[src/rtl/mem_bus_scheduler_pkg.sv]
// Shared types and constants for the Sysbus memory-port scheduler.
// Package name: mem_bus_pkg (state enum, source enum, tag field positions).
package mem_bus_pkg;

  typedef enum logic [1:0] {
    ST_IDLE  = 2'd0,
    ST_ADDR  = 2'd1,
    ST_WDATA = 2'd2,
    ST_RDATA = 2'd3
  } state_t;

  typedef enum logic {
    SRC_DC = 1'b0,
    SRC_IC = 1'b1
  } src_t;

  // Sysbus tag layout: bit 12 write(1)/read(0), bits 11:8 type, bits 7:0 free.
  localparam int TAG_RW_BIT   = 12;
  localparam int TAG_TYPE_MSB = 11;
  localparam int TAG_TYPE_LSB = 8;

  // Default tag bit used to mark the owning cache (1 = I-cache).
  localparam int SRC_BIT_DEF  = 0;

  // Data beats per 64-byte line transfer.
  localparam int BEATS_DEF    = 8;

endpackage

[src/rtl/mem_bus_scheduler_rr_arbiter2.sv]
// Two-input round-robin arbiter (I-cache vs D-cache). Grants only while
// grant_en is high; on a tie the requester that did not win last time wins.
// rr_last resets to SRC_DC so the I-cache wins the first tie.
module rr_arbiter2
  import mem_bus_pkg::*;
(
  input  logic clk,
  input  logic reset_n,
  input  logic req_ic,
  input  logic req_dc,
  input  logic grant_en,
  output logic gnt_ic,
  output logic gnt_dc
);

  src_t last_q, last_d;

  // Grant selection and rr_last update
  always_comb begin
    gnt_ic = 1'b0;
    gnt_dc = 1'b0;
    last_d = last_q;
    if (grant_en) begin
      if (req_ic && req_dc) begin
        if (last_q == SRC_DC) gnt_ic = 1'b1;
        else                  gnt_dc = 1'b1;
      end else begin
        gnt_ic = req_ic;
        gnt_dc = req_dc;
      end
      if (gnt_ic)      last_d = SRC_IC;
      else if (gnt_dc) last_d = SRC_DC;
    end
  end

  // rr_last register
  always_ff @(posedge clk or negedge reset_n) begin
    if (!reset_n) last_q <= SRC_DC;
    else          last_q <= last_d;
  end

endmodule

[src/rtl/mem_bus_scheduler.sv]
// Shares the Sysbus memory port between the L1 I-cache and D-cache.
// One line transaction at a time: IDLE -> ADDR -> (WDATA | RDATA) -> IDLE.
// Request handshake: *_req_valid is held by the cache until *_req_ready,
// which is a one-cycle pulse the cycle after the grant in IDLE. The bus
// request phase holds bus_reqcyc/bus_req/bus_reqtag until bus_reqack;
// response beats are consumed (bus_respack) in the same cycle bus_respcyc
// is seen. Optional macro MEM_BUS_SCHED_PERF_CNT_EN adds grant and wait
// counters.
module mem_bus_scheduler
  import mem_bus_pkg::*;
#(
  parameter int WIDTH     = 64,
  parameter int TAG_WIDTH = 13,
  parameter int SRC_BIT   = SRC_BIT_DEF,
  parameter int BEATS     = BEATS_DEF
) (
  input  logic                 clk,
  input  logic                 reset_n,
  input  logic                 ic_req_valid,
  input  logic [WIDTH-1:0]     ic_req_addr,
  input  logic [TAG_WIDTH-1:0] ic_req_tag,
  output logic                 ic_req_ready,
  output logic                 ic_resp_valid,
  output logic [WIDTH-1:0]     ic_resp_data,
  input  logic                 dc_req_valid,
  input  logic [WIDTH-1:0]     dc_req_addr,
  input  logic [TAG_WIDTH-1:0] dc_req_tag,
  input  logic [WIDTH-1:0]     dc_wdata,
  output logic [2:0]           dc_wbeat,
  output logic                 dc_req_ready,
  output logic                 dc_resp_valid,
  output logic [WIDTH-1:0]     dc_resp_data,
  output logic                 bus_reqcyc,
  output logic [WIDTH-1:0]     bus_req,
  output logic [TAG_WIDTH-1:0] bus_reqtag,
  input  logic                 bus_reqack,
  input  logic                 bus_respcyc,
  input  logic [WIDTH-1:0]     bus_resp,
  input  logic [TAG_WIDTH-1:0] bus_resptag,
  output logic                 bus_respack,
  output logic                 err_unexpected,
  output logic [1:0]           dbg_state
`ifdef MEM_BUS_SCHED_PERF_CNT_EN
  ,
  output logic [31:0]          ic_grant_cnt,
  output logic [31:0]          dc_grant_cnt,
  output logic [31:0]          wait_cycles
`endif
);

  localparam logic [2:0] LAST_BEAT = 3'(BEATS - 1);

  state_t               state_q, state_d;
  logic [WIDTH-1:0]     addr_q, addr_d;
  logic [TAG_WIDTH-1:0] tag_q, tag_d;
  logic                 is_wr_q, is_wr_d;
  logic [2:0]           cnt_q, cnt_d;
  logic                 ic_rdy_q, ic_rdy_d;
  logic                 dc_rdy_q, dc_rdy_d;
  logic                 err_q, err_d;
  logic                 gnt_ic, gnt_dc;
  logic                 unused_resptag;

  // Only the source bit of the response tag matters for routing.
  assign unused_resptag = ^bus_resptag;

  rr_arbiter2 u_arb (
    .clk      (clk),
    .reset_n  (reset_n),
    .req_ic   (ic_req_valid),
    .req_dc   (dc_req_valid),
    .grant_en (state_q == ST_IDLE),
    .gnt_ic   (gnt_ic),
    .gnt_dc   (gnt_dc)
  );

  // State register and transaction context
  always_ff @(posedge clk or negedge reset_n) begin
    if (!reset_n) begin
      state_q  <= ST_IDLE;
      addr_q   <= '0;
      tag_q    <= '0;
      is_wr_q  <= 1'b0;
      cnt_q    <= '0;
      ic_rdy_q <= 1'b0;
      dc_rdy_q <= 1'b0;
      err_q    <= 1'b0;
    end else begin
      state_q  <= state_d;
      addr_q   <= addr_d;
      tag_q    <= tag_d;
      is_wr_q  <= is_wr_d;
      cnt_q    <= cnt_d;
      ic_rdy_q <= ic_rdy_d;
      dc_rdy_q <= dc_rdy_d;
      err_q    <= err_d;
    end
  end

  // Next-state: grant, address phase, write beats, read beats
  always_comb begin
    state_d  = state_q;
    addr_d   = addr_q;
    tag_d    = tag_q;
    is_wr_d  = is_wr_q;
    cnt_d    = cnt_q;
    ic_rdy_d = 1'b0;
    dc_rdy_d = 1'b0;
    // A response beat with no read in flight is dropped and flagged.
    err_d    = err_q | (bus_respcyc && (state_q != ST_RDATA));
    unique case (state_q)
      ST_IDLE: begin
        if (gnt_ic) begin
          addr_d         = ic_req_addr;
          tag_d          = ic_req_tag;
          tag_d[SRC_BIT] = 1'b1;
          is_wr_d        = 1'b0;  // the I-cache never writes
          ic_rdy_d       = 1'b1;
          state_d        = ST_ADDR;
        end else if (gnt_dc) begin
          addr_d         = dc_req_addr;
          tag_d          = dc_req_tag;
          tag_d[SRC_BIT] = 1'b0;
          is_wr_d        = dc_req_tag[TAG_RW_BIT];
          dc_rdy_d       = 1'b1;
          state_d        = ST_ADDR;
        end
      end
      ST_ADDR: begin
        if (bus_reqack) begin
          cnt_d   = '0;
          state_d = is_wr_q ? ST_WDATA : ST_RDATA;
        end
      end
      ST_WDATA: begin
        cnt_d = cnt_q + 3'd1;
        if (cnt_q == LAST_BEAT) state_d = ST_IDLE;
      end
      ST_RDATA: begin
        if (bus_respcyc) begin
          cnt_d = cnt_q + 3'd1;
          if (cnt_q == LAST_BEAT) state_d = ST_IDLE;
        end
      end
      default: state_d = ST_IDLE;
    endcase
  end

  // Outputs: bus request drive, write-beat index, response routing
  always_comb begin
    bus_reqcyc    = 1'b0;
    bus_req       = '0;
    bus_reqtag    = '0;
    dc_wbeat      = '0;
    ic_resp_valid = 1'b0;
    ic_resp_data  = '0;
    dc_resp_valid = 1'b0;
    dc_resp_data  = '0;
    // Every presented beat is consumed; outside RDATA it is simply dropped.
    bus_respack   = bus_respcyc & reset_n;
    unique case (state_q)
      ST_ADDR: begin
        bus_reqcyc = 1'b1;
        bus_req    = addr_q;
        bus_reqtag = tag_q;
      end
      ST_WDATA: begin
        bus_reqcyc = 1'b1;
        bus_req    = dc_wdata;
        bus_reqtag = tag_q;
        dc_wbeat   = cnt_q;
      end
      ST_RDATA: begin
        if (bus_respcyc) begin
          if (bus_resptag[SRC_BIT]) begin
            ic_resp_valid = 1'b1;
            ic_resp_data  = bus_resp;
          end else begin
            dc_resp_valid = 1'b1;
            dc_resp_data  = bus_resp;
          end
        end
      end
      default: ;
    endcase
  end

  assign ic_req_ready   = ic_rdy_q;
  assign dc_req_ready   = dc_rdy_q;
  assign err_unexpected = err_q;
  assign dbg_state      = state_q;

`ifdef MEM_BUS_SCHED_PERF_CNT_EN
  logic [31:0] ic_cnt_q, ic_cnt_d, dc_cnt_q, dc_cnt_d, wait_q, wait_d;
  logic        waiting;

  // A request is waiting when valid but neither granted nor being acknowledged.
  always_comb begin
    waiting  = (ic_req_valid && !gnt_ic && !ic_rdy_q) ||
               (dc_req_valid && !gnt_dc && !dc_rdy_q);
    ic_cnt_d = ic_cnt_q + {31'd0, gnt_ic};
    dc_cnt_d = dc_cnt_q + {31'd0, gnt_dc};
    wait_d   = wait_q + {31'd0, waiting};
  end

  // Performance counter registers
  always_ff @(posedge clk or negedge reset_n) begin
    if (!reset_n) begin
      ic_cnt_q <= '0;
      dc_cnt_q <= '0;
      wait_q   <= '0;
    end else begin
      ic_cnt_q <= ic_cnt_d;
      dc_cnt_q <= dc_cnt_d;
      wait_q   <= wait_d;
    end
  end

  assign ic_grant_cnt = ic_cnt_q;
  assign dc_grant_cnt = dc_cnt_q;
  assign wait_cycles  = wait_q;
`endif

endmodule

[config.mk]
export PLATFORM = asap7
export DESIGN_NAME = mem_bus_scheduler
export DESIGN_NICKNAME = d
export VERILOG_FILES = /design/src/rtl/mem_bus_scheduler_pkg.sv /design/src/rtl/mem_bus_scheduler_rr_arbiter2.sv /design/src/rtl/mem_bus_scheduler.sv
export SDC_FILE = /design/constraint.sdc
export NUM_CORES = 1
export LEC_CHECK = 0
export ABC_AREA = 1
export BUFFER_PORTS_ARGS = -buffer_cell BUFx4_ASAP7_75t_R
export CAP_MARGIN = 20
export CELL_PAD_IN_SITES_DETAIL_PLACEMENT = 1
export CELL_PAD_IN_SITES_GLOBAL_PLACEMENT = 1
export CORE_MARGIN = 1.5
export CORE_UTILIZATION = 34
export CORNER = BC
export CTS_CLUSTER_DIAMETER = 10
export CTS_CLUSTER_SIZE = 14
export DETAILED_ROUTE_END_ITERATION = 10
export GPL_TIMING_DRIVEN = 0
export HOLD_SLACK_MARGIN = 6.0
export PLACE_DENSITY = 0.94
export SLEW_MARGIN = 20
export SYNTH_ARGS = -nofsm -noshare
export SYNTH_HDL_FRONTEND = slang
export SYNTH_SLANG_ARGS = --single-unit
[constraint.sdc]
# times in ps, capacitances in fF
create_clock -name clk -period 550 [get_ports clk]
set_clock_uncertainty 15 [all_clocks]
set_input_delay 82.5 -clock clk [delete_from_list [all_inputs] [get_ports clk]]
set_output_delay 82.5 -clock clk [all_outputs]
set_load 5 [all_outputs]
==> summary.txt, run 1 <==
Floorplanning
  – DIE HEIGHT: 19.7 µm
  – Die area: 387 µm²
  – I/O pin count: 518
  – Width of the die: 19.7 µm
  – FP Rows: 61
  – CORE AREA: 274 µm²
  – Initial core utilization: 0.345

Hold path
  – Hold Crit Class: input pin to async pin

Pwr
  – Sw frac: 0.478
  – Sequential power share: 0.247
  – Pleak: 0.0891 µW
  – Psw: 1000 µW
  – VDD IR max: 6.82 mV
  – Int Power: 1090 µW
  – Combinational share of power: 0.681
  – Pwr dens: 13500 mW/mm²
  – Share of total power in the clock network: 0.072

Route
  – Vias/cell: 6.55
  – Routed WL per cell: 2.82 µm
  – DRC Markers: 0
  – First-pass DRT Iterations: 3
  – Antenna-violating nets left: 0
  – WL M2: 1210 µm
  – Vias: 9479
  – DR iter-0 viols: 76
  – DR WL M3: 1750 µm
  – Total Routed Length: 4080 µm
  – M4 wire length: 713 µm

Global routing
  – Pin count of the biggest net entering global routing: 89
  – First-pass GRT wire length: 5820 µm
  – GRT overflow: 0
  – Tot GR Track Use: 0.123
  – Vias in the first global route: 9384

Synthesis
  – Top-count cell post-synth: AND2x2
  – Cells after Synth: 720
  – Synth Area per Inst: 0.131 µm²
  – Post-synth top area share: 0.348
  – Register area share after synthesis: 0.348
  – Most common flop cell mapped by yosys: DFFASRHQNx1
  – Post-synth top cells: AND2x2, NOR2x1, DFFASRHQNx1
  – Top post-synthesis cells by area: DFFASRHQNx1, AND2x2, OAI22x1, OAI21x1, NOR2x1
  – Ys async rst share: 1.00
  – Synthesis Warnings: 1
  – Dominant cell type by area after synthesis: DFFASRHQNx1
  – Distinct cells, synth: 23
  – Yosys reg bits: 87
  – Mapped Area: 94.6 µm²

STA
  – Crit share post-route: 0.654
  – Period minus WS final: 360 ps
  – Highest Clock Rate: 2780 MHz
  – Slew headroom: 0.150
  – RSZ-0062 raised after global routing: false
  – Tightest Pin Transition: 272 ps
  – Pins Over Slew Limit: 0
  – TNS Setup: 0 ps
  – Final setup vio count: 0
  – Final Hold Viols: 0

Clock network
  – Worst-skew pair later-pin latency: 49 ps
  – # hold bufs at CTS: 0
  – Htree depth: 3
  – Post-cts sizing count: 0
  – Worst-path clk slew: 23 ps
  – Post-CTS setup repair buffer count: 0
  – TritonCTS clock tree: built
  – Num CTS Buffers: 9
  – Clock sink count: 87
  – Longest Clk Path Bufs: 2
  – Root buffer cell: BUFx4

Worst setup path
  – Worst R2R Start: dbg_state[1]
  – CP endpoint kind: output port
  – CP startpoint: reset_n
  – Req. time, crit path: 453 ps
  – CP Class: input pin to output port
  – Crit start category: input pin
  – CP arrival: 262 ps
  – Crit-path max FO: 88

Cells and area
  – # fillers: 2062
  – Antenna cells: 0
  – Layout cell share with drive strength beyond 1: 0.546
  – Design area: 155 µm²
  – Nets: 1621
  – P&R area growth vs syn: 64.0%

Place
  – Placed cell areas: 153 µm²
  – GPL Wtd Cong: 0.616
  – PortBufs: 503
  – Hpwl dp: 3550 µm

Outcome
  – Status: finished, final reports clean

Flow run
  – Max Cap Viol: 0
## cells by family after synthesis
family / share of synthesized area
DFF: 0.348
other: 0.000462
and+or+nand+nor: 0.235
buffers and inverters: 0.0997
AOI/OAI and AO/OA: 0.317
## area by class of cell
cell class | count | area (µm²) | area share
sequential | 87 | 33.0 | 0.213
timing repair buffer | 503 | 51.3 | 0.331
multi-input combinational | 481 | 52.2 | 0.336
tie | 87 | 3.81 | 0.0245
clock inverter | 5 | 0.714 | 0.00460
clock buffer | 11 | 1.17 | 0.00752
buffer | 64 | 5.55 | 0.0358
inverter | 87 | 3.88 | 0.0250
tap | 122 | 3.56 | 0.0229
## flip-flops by register name, summed over array words and instances, names as in the netlist
register / flops
u_arb.last_q: 1
ic_req_ready: 1
cnt_q: 3
addr_q: 64
err_unexpected: 1
is_wr_q: 1
tag_q: 13
dc_req_ready: 1
dbg_state: 2
## layout by cell type, fill, tap and decap left out
master and instances:
OR4x1 1, BUFx4f 7, AO22x1 64, AND3x1 4, INVx2 3, AOI21x1 5
DFFASRHQNx1 87, BUFx8 1, OAI21x1 81, INVx5 2, BUFx6f 7, BUFx4 512
AND2x2 130, INVx4 1, NOR2x1 99, INVx1 83, OAI22x1 75, NAND2x1 11
NAND2x2 2, BUFx2 46, AO21x1 2, CKINVDCx6p67 1, OA21x2 3, INVx3 2
BUFx3 5, NOR3x1 3, OA211x2 1, TIEHIx1 87
## stage by stage
stage | util | instances | hold slack [ps] | setup slack (ps) | power, µW
after detailed placement | 0.560 | 1431 | 22.2 | 219 | 1960
after CTS | 0.566 | 1447 | 22.3 | 201 | 2100
after global routing | 0.566 | 1447 | 24.6 | 192 | 2160
after global placement | 0.560 | 1431 | 22.3 | 220 | 1940
after floorplan | - | 806 | 20.8 | 267 | 1480
final | 0.566 | 1447 | 19.3 | 190 | 2100
## power groups by stage
stage	clock [µW]	sequential, µW	combinational (µW)
floorplan	0	510	965
CTS	152	517	1440
global route	159	524	1480
global placement	0	521	1420
finish	151	518	1430
detailed placement	0	523	1430
## per-layer routing
metal,vias up,global-route usage,share of wire
M1,3504,-,-
M2,4889,0.215,0.30
M3,820,0.229,0.43
M4,266,0.0956,0.17
M5,0,0.0696,0.10
M6,0,0,0
M7,-,0,0
## critical path: stages
cell,delay (ps)
BUFx4,33
AND2x2,47
BUFx4,23
## final timing paths
path                             endpoint  slack [ps]  cells after the start
setup / recovery              bus_respack         190                      3
min in group clk           err_unexpected          22                      1
hold / removal                 addr_q[44]          19                      1
setup reg to reg               addr_q[41]         341                      7
max in group asynchronous       addr_q[7]         410                      1
hold reg to reg            err_unexpected          22                      1
(Power assumes the default switching activity.)
==> inputs of run 2 (changes only) <==
Settings changed: CORE_UTILIZATION 34 to 29, PLACE_DENSITY 0.94 to 0.86.
Clock period 550 ps to 305 ps, I/O delays scaled along.
==> run 2 against run 1 <==
  * Sequential share of layout area is 1.6 points lower
  * Sequential power grew 81%
  * Largest cell class unchanged
  * Cell area grew 8.1%
==> summary.txt, run 2 (synthesis results as in run 1) <==
Pwr
  – Share of total power in the clock network: 0.072 (about the same)
  – Pleak: 0.0970 µW (+8.9%)
  – VDD IR max: 5.54 mV (-19%)
  – Psw: 1910 µW (+91%)
  – Int Power: 2270 µW (+110%)
  – Sequential power share: 0.224 (-0.023)
  – Combinational share of power: 0.704 (+0.023)
  – Sw frac: 0.457 (-0.0209)
  – Pwr dens: 24900 mW/mm² (+85%)

Floorplanning
  – Die area: 444 µm² (+15%)
  – DIE HEIGHT: 21.1 µm (+7.0%)
  – I/O pin count: 518 (unchanged)
  – Initial core utilization: 0.294 (-0.0510)
  – FP Rows: 66 (+8.2%)
  – Width of the die: 21.1 µm (+7.0%)
  – CORE AREA: 321 µm² (+17%)

Global routing
  – Pin count of the biggest net entering global routing: 89 (unchanged)
  – Tot GR Track Use: 0.118 (-0.00439)
  – GRT overflow: 0 (unchanged)
  – First-pass GRT wire length: 6390 µm (+9.8%)
  – Vias in the first global route: 10600 (+13%)

Place
  – Hpwl dp: 3540 µm (-0.28%)
  – PortBufs: 503 (unchanged)
  – # placed instances: 1441 (+0.70%)
  – Placed cell areas: 154 µm² (+0.19%)
  – GPL Wtd Cong: 0.599 (-2.8%)

Cells and area
  – Largest register FFs: 64 (unchanged)
  – Leading cell type in the layout, fill and taps excluded: BUFx4
  – Util after Layout: 0.522 (-0.0443)
  – Most frequent cells in the layout: BUFx4, BUFx2, AND2x2
  – P&R area growth vs syn: 77.3%
  – Largest registers: addr_q x64, tag_q x13, cnt_q x3
  – Nets: 1779 (+9.7%)
  – Design area: 168 µm² (+8.1%)
  – Layout cell share with drive strength beyond 1: 0.596 (+0.0504)
  – Antenna cells: 0 (unchanged)
  – Layout Cells excl Fill: 1615 (+12%)
  – # fillers: 2312 (+12%)
  – Largest reg by FF count: addr_q

Clock network
  – TritonCTS clock tree: built
  – Htree depth: 3 (unchanged)
  – Longest Clk Path Bufs: 2 (unchanged)
  – Num CTS Buffers: 9 (unchanged)
  – Root buffer cell: BUFx4
  – Worst-skew pair later-pin latency: 50 ps (about the same)
  – Worst-path clk slew: 24 ps (about the same)
  – Clock sink count: 87 (unchanged)

Worst setup path
  – Levels on crit path: 7 (+4)
  – Buf/Inv on CP: 5 (+3)
  – Req. time, crit path: 244 ps (-208 ps)
  – Crit-path max FO: 10 (-89%)
  – Slowest CP cell: DFFASRHQNx1
  – Slowest stage delay, CP: 44 ps (-3 ps)
  – CP Class: flop to output port
  – FF-to-FF path depth: 10 (+3)
  – CP delay by family, top: buffers and inverters
  – Worst-path cell chain: BUFx6f, INVx3, NOR2x1, BUFx4f, BUFx2, AO22x1, BUFx4
  – Crit start category: flop
  – CP arrival: 235 ps (-27 ps)
  – CP endpoint kind: output port

STA
  – Slew headroom: 0.348 (+0.198)
  – Highest Clock Rate: 3380 MHz
  – Crit share post-route: 0.969
  – Pins Over Slew Limit: 0 (unchanged)
  – Final Hold Viols: 0 (unchanged)
  – Period minus WS final: 296 ps
  – Tightest Pin Transition: 208 ps (-63.4 ps)
  – Final setup vio count: 0 (unchanged)

Outcome
  – Status: finished, final reports clean

Route
  – First-pass DRT Iterations: 4 (+1)
  – Antenna-violating nets left: 0 (unchanged)
  – DR iter-0 viols: 139 (+83%)
  – Total Routed Length: 4470 µm (+9.4%)
  – Vias/cell: 6.39 (-2.4%)
  – Routed WL per cell: 2.76 µm (-2.0%)
  – Vias: 10300 (+8.9%)
  – DRC Markers: 0 (unchanged)

Hold path
  – Hold Crit Class: input pin to async pin

Flow run
  – Max Cap Viol: 0 (unchanged)
[run 2: repair_timing]
item | CTS | global route
endpoints found under the setup margin | 49 | 170
gates resized for setup | 4 | 23
endpoints found under the hold margin | 78 | 1
hold buffers | 153 | 1
setup buffers | 0 | 4
[run 2: layer usage]
metal	part of all wire	wire [µm]	GRT usage
M3	0.44	1970	0.231
M5	0.078	350	0.0505
M2	0.32	1430	0.220
M6	0	0	0
M4	0.16	713	0.0796
M7	0	0	0
[run 2: path summary, 6_finish.rpt]
path	from	endpoint	slack, ps
hold reg to reg	err_unexpected	err_unexpected	23
max in group asynchronous	reset_n	addr_q[18]	205
setup / recovery	dbg_state[0]	bus_req[28]	9
setup reg to reg	dbg_state[0]	addr_q[32]	73
min in group clk	dc_req_tag[12]	is_wr_q	9
hold / removal	reset_n	addr_q[51]	8
[run 2: worst register-to-register path, stage by stage, from the launching register on]
cell and delay (ps):
DFFASRHQNx1 44, BUFx6f 19, BUFx3 16, NAND2x2 9
INVx2 14, NAND2x2 18, BUFx6f 20, BUFx6f 26
NOR2x1 14, OAI22x1 10, BUFx2 16
[run 2: final cells by class]
| cell class | count | area, µm² | area share |
|---|---|---|---|
| buffer | 64 | 5.98 | 0.0356 |
| clock buffer | 13 | 1.63 | 0.00973 |
| clock inverter | 3 | 0.467 | 0.00278 |
| inverter | 87 | 3.89 | 0.0232 |
| multi-input combinational | 481 | 52.3 | 0.312 |
| sequential | 87 | 33.0 | 0.197 |
| tap | 132 | 3.85 | 0.0229 |
| tie | 87 | 3.81 | 0.0227 |
| timing repair buffer | 661 | 62.9 | 0.375 |
[run 2: through the flow]
step                      hold slack, ps  setup slack (ps)  total power (µW)  setup TNS (ps)
after floorplan                     13.8              79.0              2660               0
after global placement              22.4              46.6              3510               0
after detailed placement            22.6              46.2              3540               0
after CTS                           6.35             -2.29              4140           -10.3
after global routing                6.39            -0.677              4330           -2.51
final                               7.64              9.35              4190               0
[run 2: power by group through the flow]
stage,Clock (µW),Combinational (µW),Sequential (µW)
finish,301,2950,937
detailed placement,0,2590,944
global placement,0,2570,941
CTS,306,2900,934
global route,318,3060,948
floorplan,0,1740,920
==> inputs of run 3 (changes only) <==
Settings changed: GPL_TIMING_DRIVEN 0 to default.
==> run 3 against run 2 <==
  * Combinational power fell by 3%
  * Cell count down 2.3%
  * Sequential power hardly changed
  * Total power decreased by 2.7%
  * Sequential cell count did not move
  * Global-route usage down 0.65 points
  * Register-to-register slack got worse by 64 ps
  * Cell area decreased by 1.9%
  * Routed wire length decreased by 4.7%
  * Count of clock-buffer cells in the layout shrank 2
  * Die area unchanged
  * Critical path type unchanged
  * Largest power group unchanged
==> summary.txt, run 3 (synthesis results as in run 1) <==
Clock network
  – Root buffer cell: BUFx4
  – TritonCTS clock tree: built
  – Htree depth: 3 (unchanged)
  – Num CTS Buffers: 9 (unchanged)
  – Worst-skew pair later-pin latency: 52 ps (+2 ps)
  – Longest Clk Path Bufs: 2 (unchanged)
  – Clock sink count: 87 (unchanged)
  – Worst-path clk slew: 24 ps (about the same)

Worst setup path
  – FF-to-FF path depth: 10 (unchanged)
  – Worst R2R Start: dbg_state[1]
  – Worst-path cell chain: BUFx3, NAND2x1, INVx1, BUFx6f, AO22x1, BUFx4
  – CP arrival: 242 ps (+7 ps)
  – CP Class: flop to output port
  – Slowest CP cell: DFFASRHQNx1
  – CP endpoint kind: output port
  – Worst Setup EP: bus_req[11]
  – Crit-path max FO: 34 (+24)
  – Buf/Inv on CP: 4 (-1)
  – Reg2Reg Capture Point: addr_q[19]
  – Crit start category: flop
  – Slowest stage delay, CP: 46 ps (+2 ps)
  – R2r setup slk: 9 ps (-64 ps)
  – CP startpoint: dbg_state[1]
  – Req. time, crit path: 244 ps (about the same)
  – Levels on crit path: 6 (-1)
  – CP delay by family, top: buffers and inverters

Place
  – # placed instances: 1394 (-3.3%)
  – GPL Wtd Cong: 0.581 (-2.9%)
  – Hpwl dp: 3220 µm (-9.0%)
  – PortBufs: 503 (unchanged)

Floorplanning
  – Die area: 444 µm² (unchanged)
  – Width of the die: 21.1 µm (unchanged)
  – I/O pin count: 518 (unchanged)
  – FP Rows: 66 (unchanged)
  – CORE AREA: 321 µm² (unchanged)
  – Initial core utilization: 0.294 (unchanged)
  – DIE HEIGHT: 21.1 µm (unchanged)

Route
  – Vias: 10200 (-1.7%)
  – Vias/cell: 6.43 (+0.65%)
  – Antenna-violating nets left: 0 (unchanged)
  – DRC Markers: 0 (unchanged)
  – Total Routed Length: 4260 µm (-4.7%)
  – DR iter-0 viols: 120 (-14%)
  – First-pass DRT Iterations: 4 (unchanged)
  – Routed WL per cell: 2.70 µm (-2.4%)

Pwr
  – VDD IR max: 6.00 mV (+8.2%)
  – Pwr dens: 24700 mW/mm² (-0.84%)
  – Pleak: 0.0948 µW (-2.3%)

Outcome
  – Status: finished, final reports clean

Cells and area
  – Leading cell type in the layout, fill and taps excluded: BUFx4
  – # fillers: 2301 (-0.48%)
  – Largest registers: addr_q x64, tag_q x13, cnt_q x3
  – Largest register FFs: 64 (unchanged)
  – Util after Layout: 0.512 (-0.00966)
  – Layout Cells excl Fill: 1578 (-2.3%)
  – Nets: 1742 (-2.1%)
  – Most frequent cells in the layout: BUFx4, BUFx2, AND2x2
  – Layout cell share with drive strength beyond 1: 0.593 (-0.00342)
  – Antenna cells: 0 (unchanged)
  – Largest reg by FF count: addr_q
  – P&R area growth vs syn: 74.0%

Flow run
  – Max Cap Viol: 0 (unchanged)

STA
  – Period minus WS final: 303 ps (+7.28 ps)
  – RSZ-0062 raised after global routing: true
  – Highest Clock Rate: 3300 MHz (-2.4%)
  – Final Hold Viols: 0 (unchanged)
  – Crit share post-route: 0.993 (+0.0239)
  – Final setup vio count: 0 (unchanged)
  – Pins Over Slew Limit: 0 (unchanged)
  – Tightest Pin Transition: 241 ps (+32.1 ps)
  – Slew headroom: 0.248 (-0.100)
  – Final hold slack: 8.77 ps (+1.13 ps)

Global routing
  – Grt M2 use: 0.213 (-0.00726)
  – GR Util M4: 0.0789 (-0.000618)
  – GRT overflow: 0 (unchanged)
  – Pin count of the biggest net entering global routing: 77 (-13%)
  – First-pass GRT wire length: 6090 µm (-4.8%)
  – Vias in the first global route: 10100 (-4.7%)
  – M3 Use GR: 0.214 (-0.0179)
  – Tot GR Track Use: 0.112 (-0.00655)
  – Top Usage Layer GRT: M3

Hold path
  – Hold Crit Class: input pin to flop
[run 3: changes by cell type in the layout (fill, tap and decap cells not counted), sizes merged]
cell / delta
BUF: -39
INV: +3
CKINVDC: -1
[run 3: how the worst min path moves through the flow]
stage,startpoint,to,slack (ps),depth (start not counted)
3_5_place_dp,err_unexpected,err_unexpected,22,1
6_report,ic_req_tag[12],tag_q[12],9,4
2_1_floorplan,reset_n,addr_q[0],14,0
5_1_grt,dc_req_addr[24],addr_q[24],6,4
3_3_place_gp,err_unexpected,err_unexpected,22,1
4_1_cts,dc_req_tag[1],tag_q[1],7,4
[run 3: worst min-delay path, cell delays in order]
cell and delay (ps):
BUFx2 11, BUFx4 17, NAND2x1 9, AOI21x1 7
[run 3: metal layers]
| layer | routed length [µm] | vias up |
|---|---|---|
| M1 | - | 3746 |
| M2 | 1350 | 5346 |
| M3 | 1870 | 814 |
| M4 | 719 | 244 |
| M5 | 317 | 0 |
| M6 | 0 | 0 |
| M7 | 0 | - |
[run 3: metrics by stage]
| step | area (µm²) | TNS, ps | power, µW | setup slack, ps |
|---|---|---|---|---|
| floorplan | 98.4 | 0 | 2660 | 79.0 |
| global route | 165 | -264 | 4210 | -6.71 |
| detailed placement | 150 | 0 | 3430 | 33.2 |
| CTS | 164 | 0 | 4010 | 1.42 |
| finish | 165 | 0 | 4070 | 2.07 |
| global placement | 150 | 0 | 3410 | 36.4 |
[run 3: final cells by class]
| class | instances | area, µm² | share of cell area |
|---|---|---|---|
| Timing Repair Buffer | 688 | 66.1 | 0.402 |
| Multi-Input combinational cell | 481 | 52.5 | 0.319 |
| Sequential cell | 87 | 33.0 | 0.200 |
| Inverter | 87 | 3.88 | 0.0235 |
| Tap cell | 132 | 3.85 | 0.0234 |
| Tie cell | 87 | 3.81 | 0.0231 |
| Clock buffer | 11 | 1.17 | 0.00708 |
| Clock inverter | 5 | 0.394 | 0.00239 |
[run 3: timing repair]
item / 4_1_cts / 5_1_grt
setup buffers: 4 / 4
resized for setup: 3 / 27
pin swaps: 0 / 14
hold buffers: 159 / 0
gates cloned: 0 / 1
setup endpoints to repair: 143 / 191
endpoints found under the hold margin: 118 / 0
[run 3: power breakdown]
| group | internal [µW] | total, µW | switching, µW |
|---|---|---|---|
| logic | 1340 | 2870 | 1530 |
| registers | 760 | 938 | 179 |
| clock network | 99.1 | 260 | 161 |
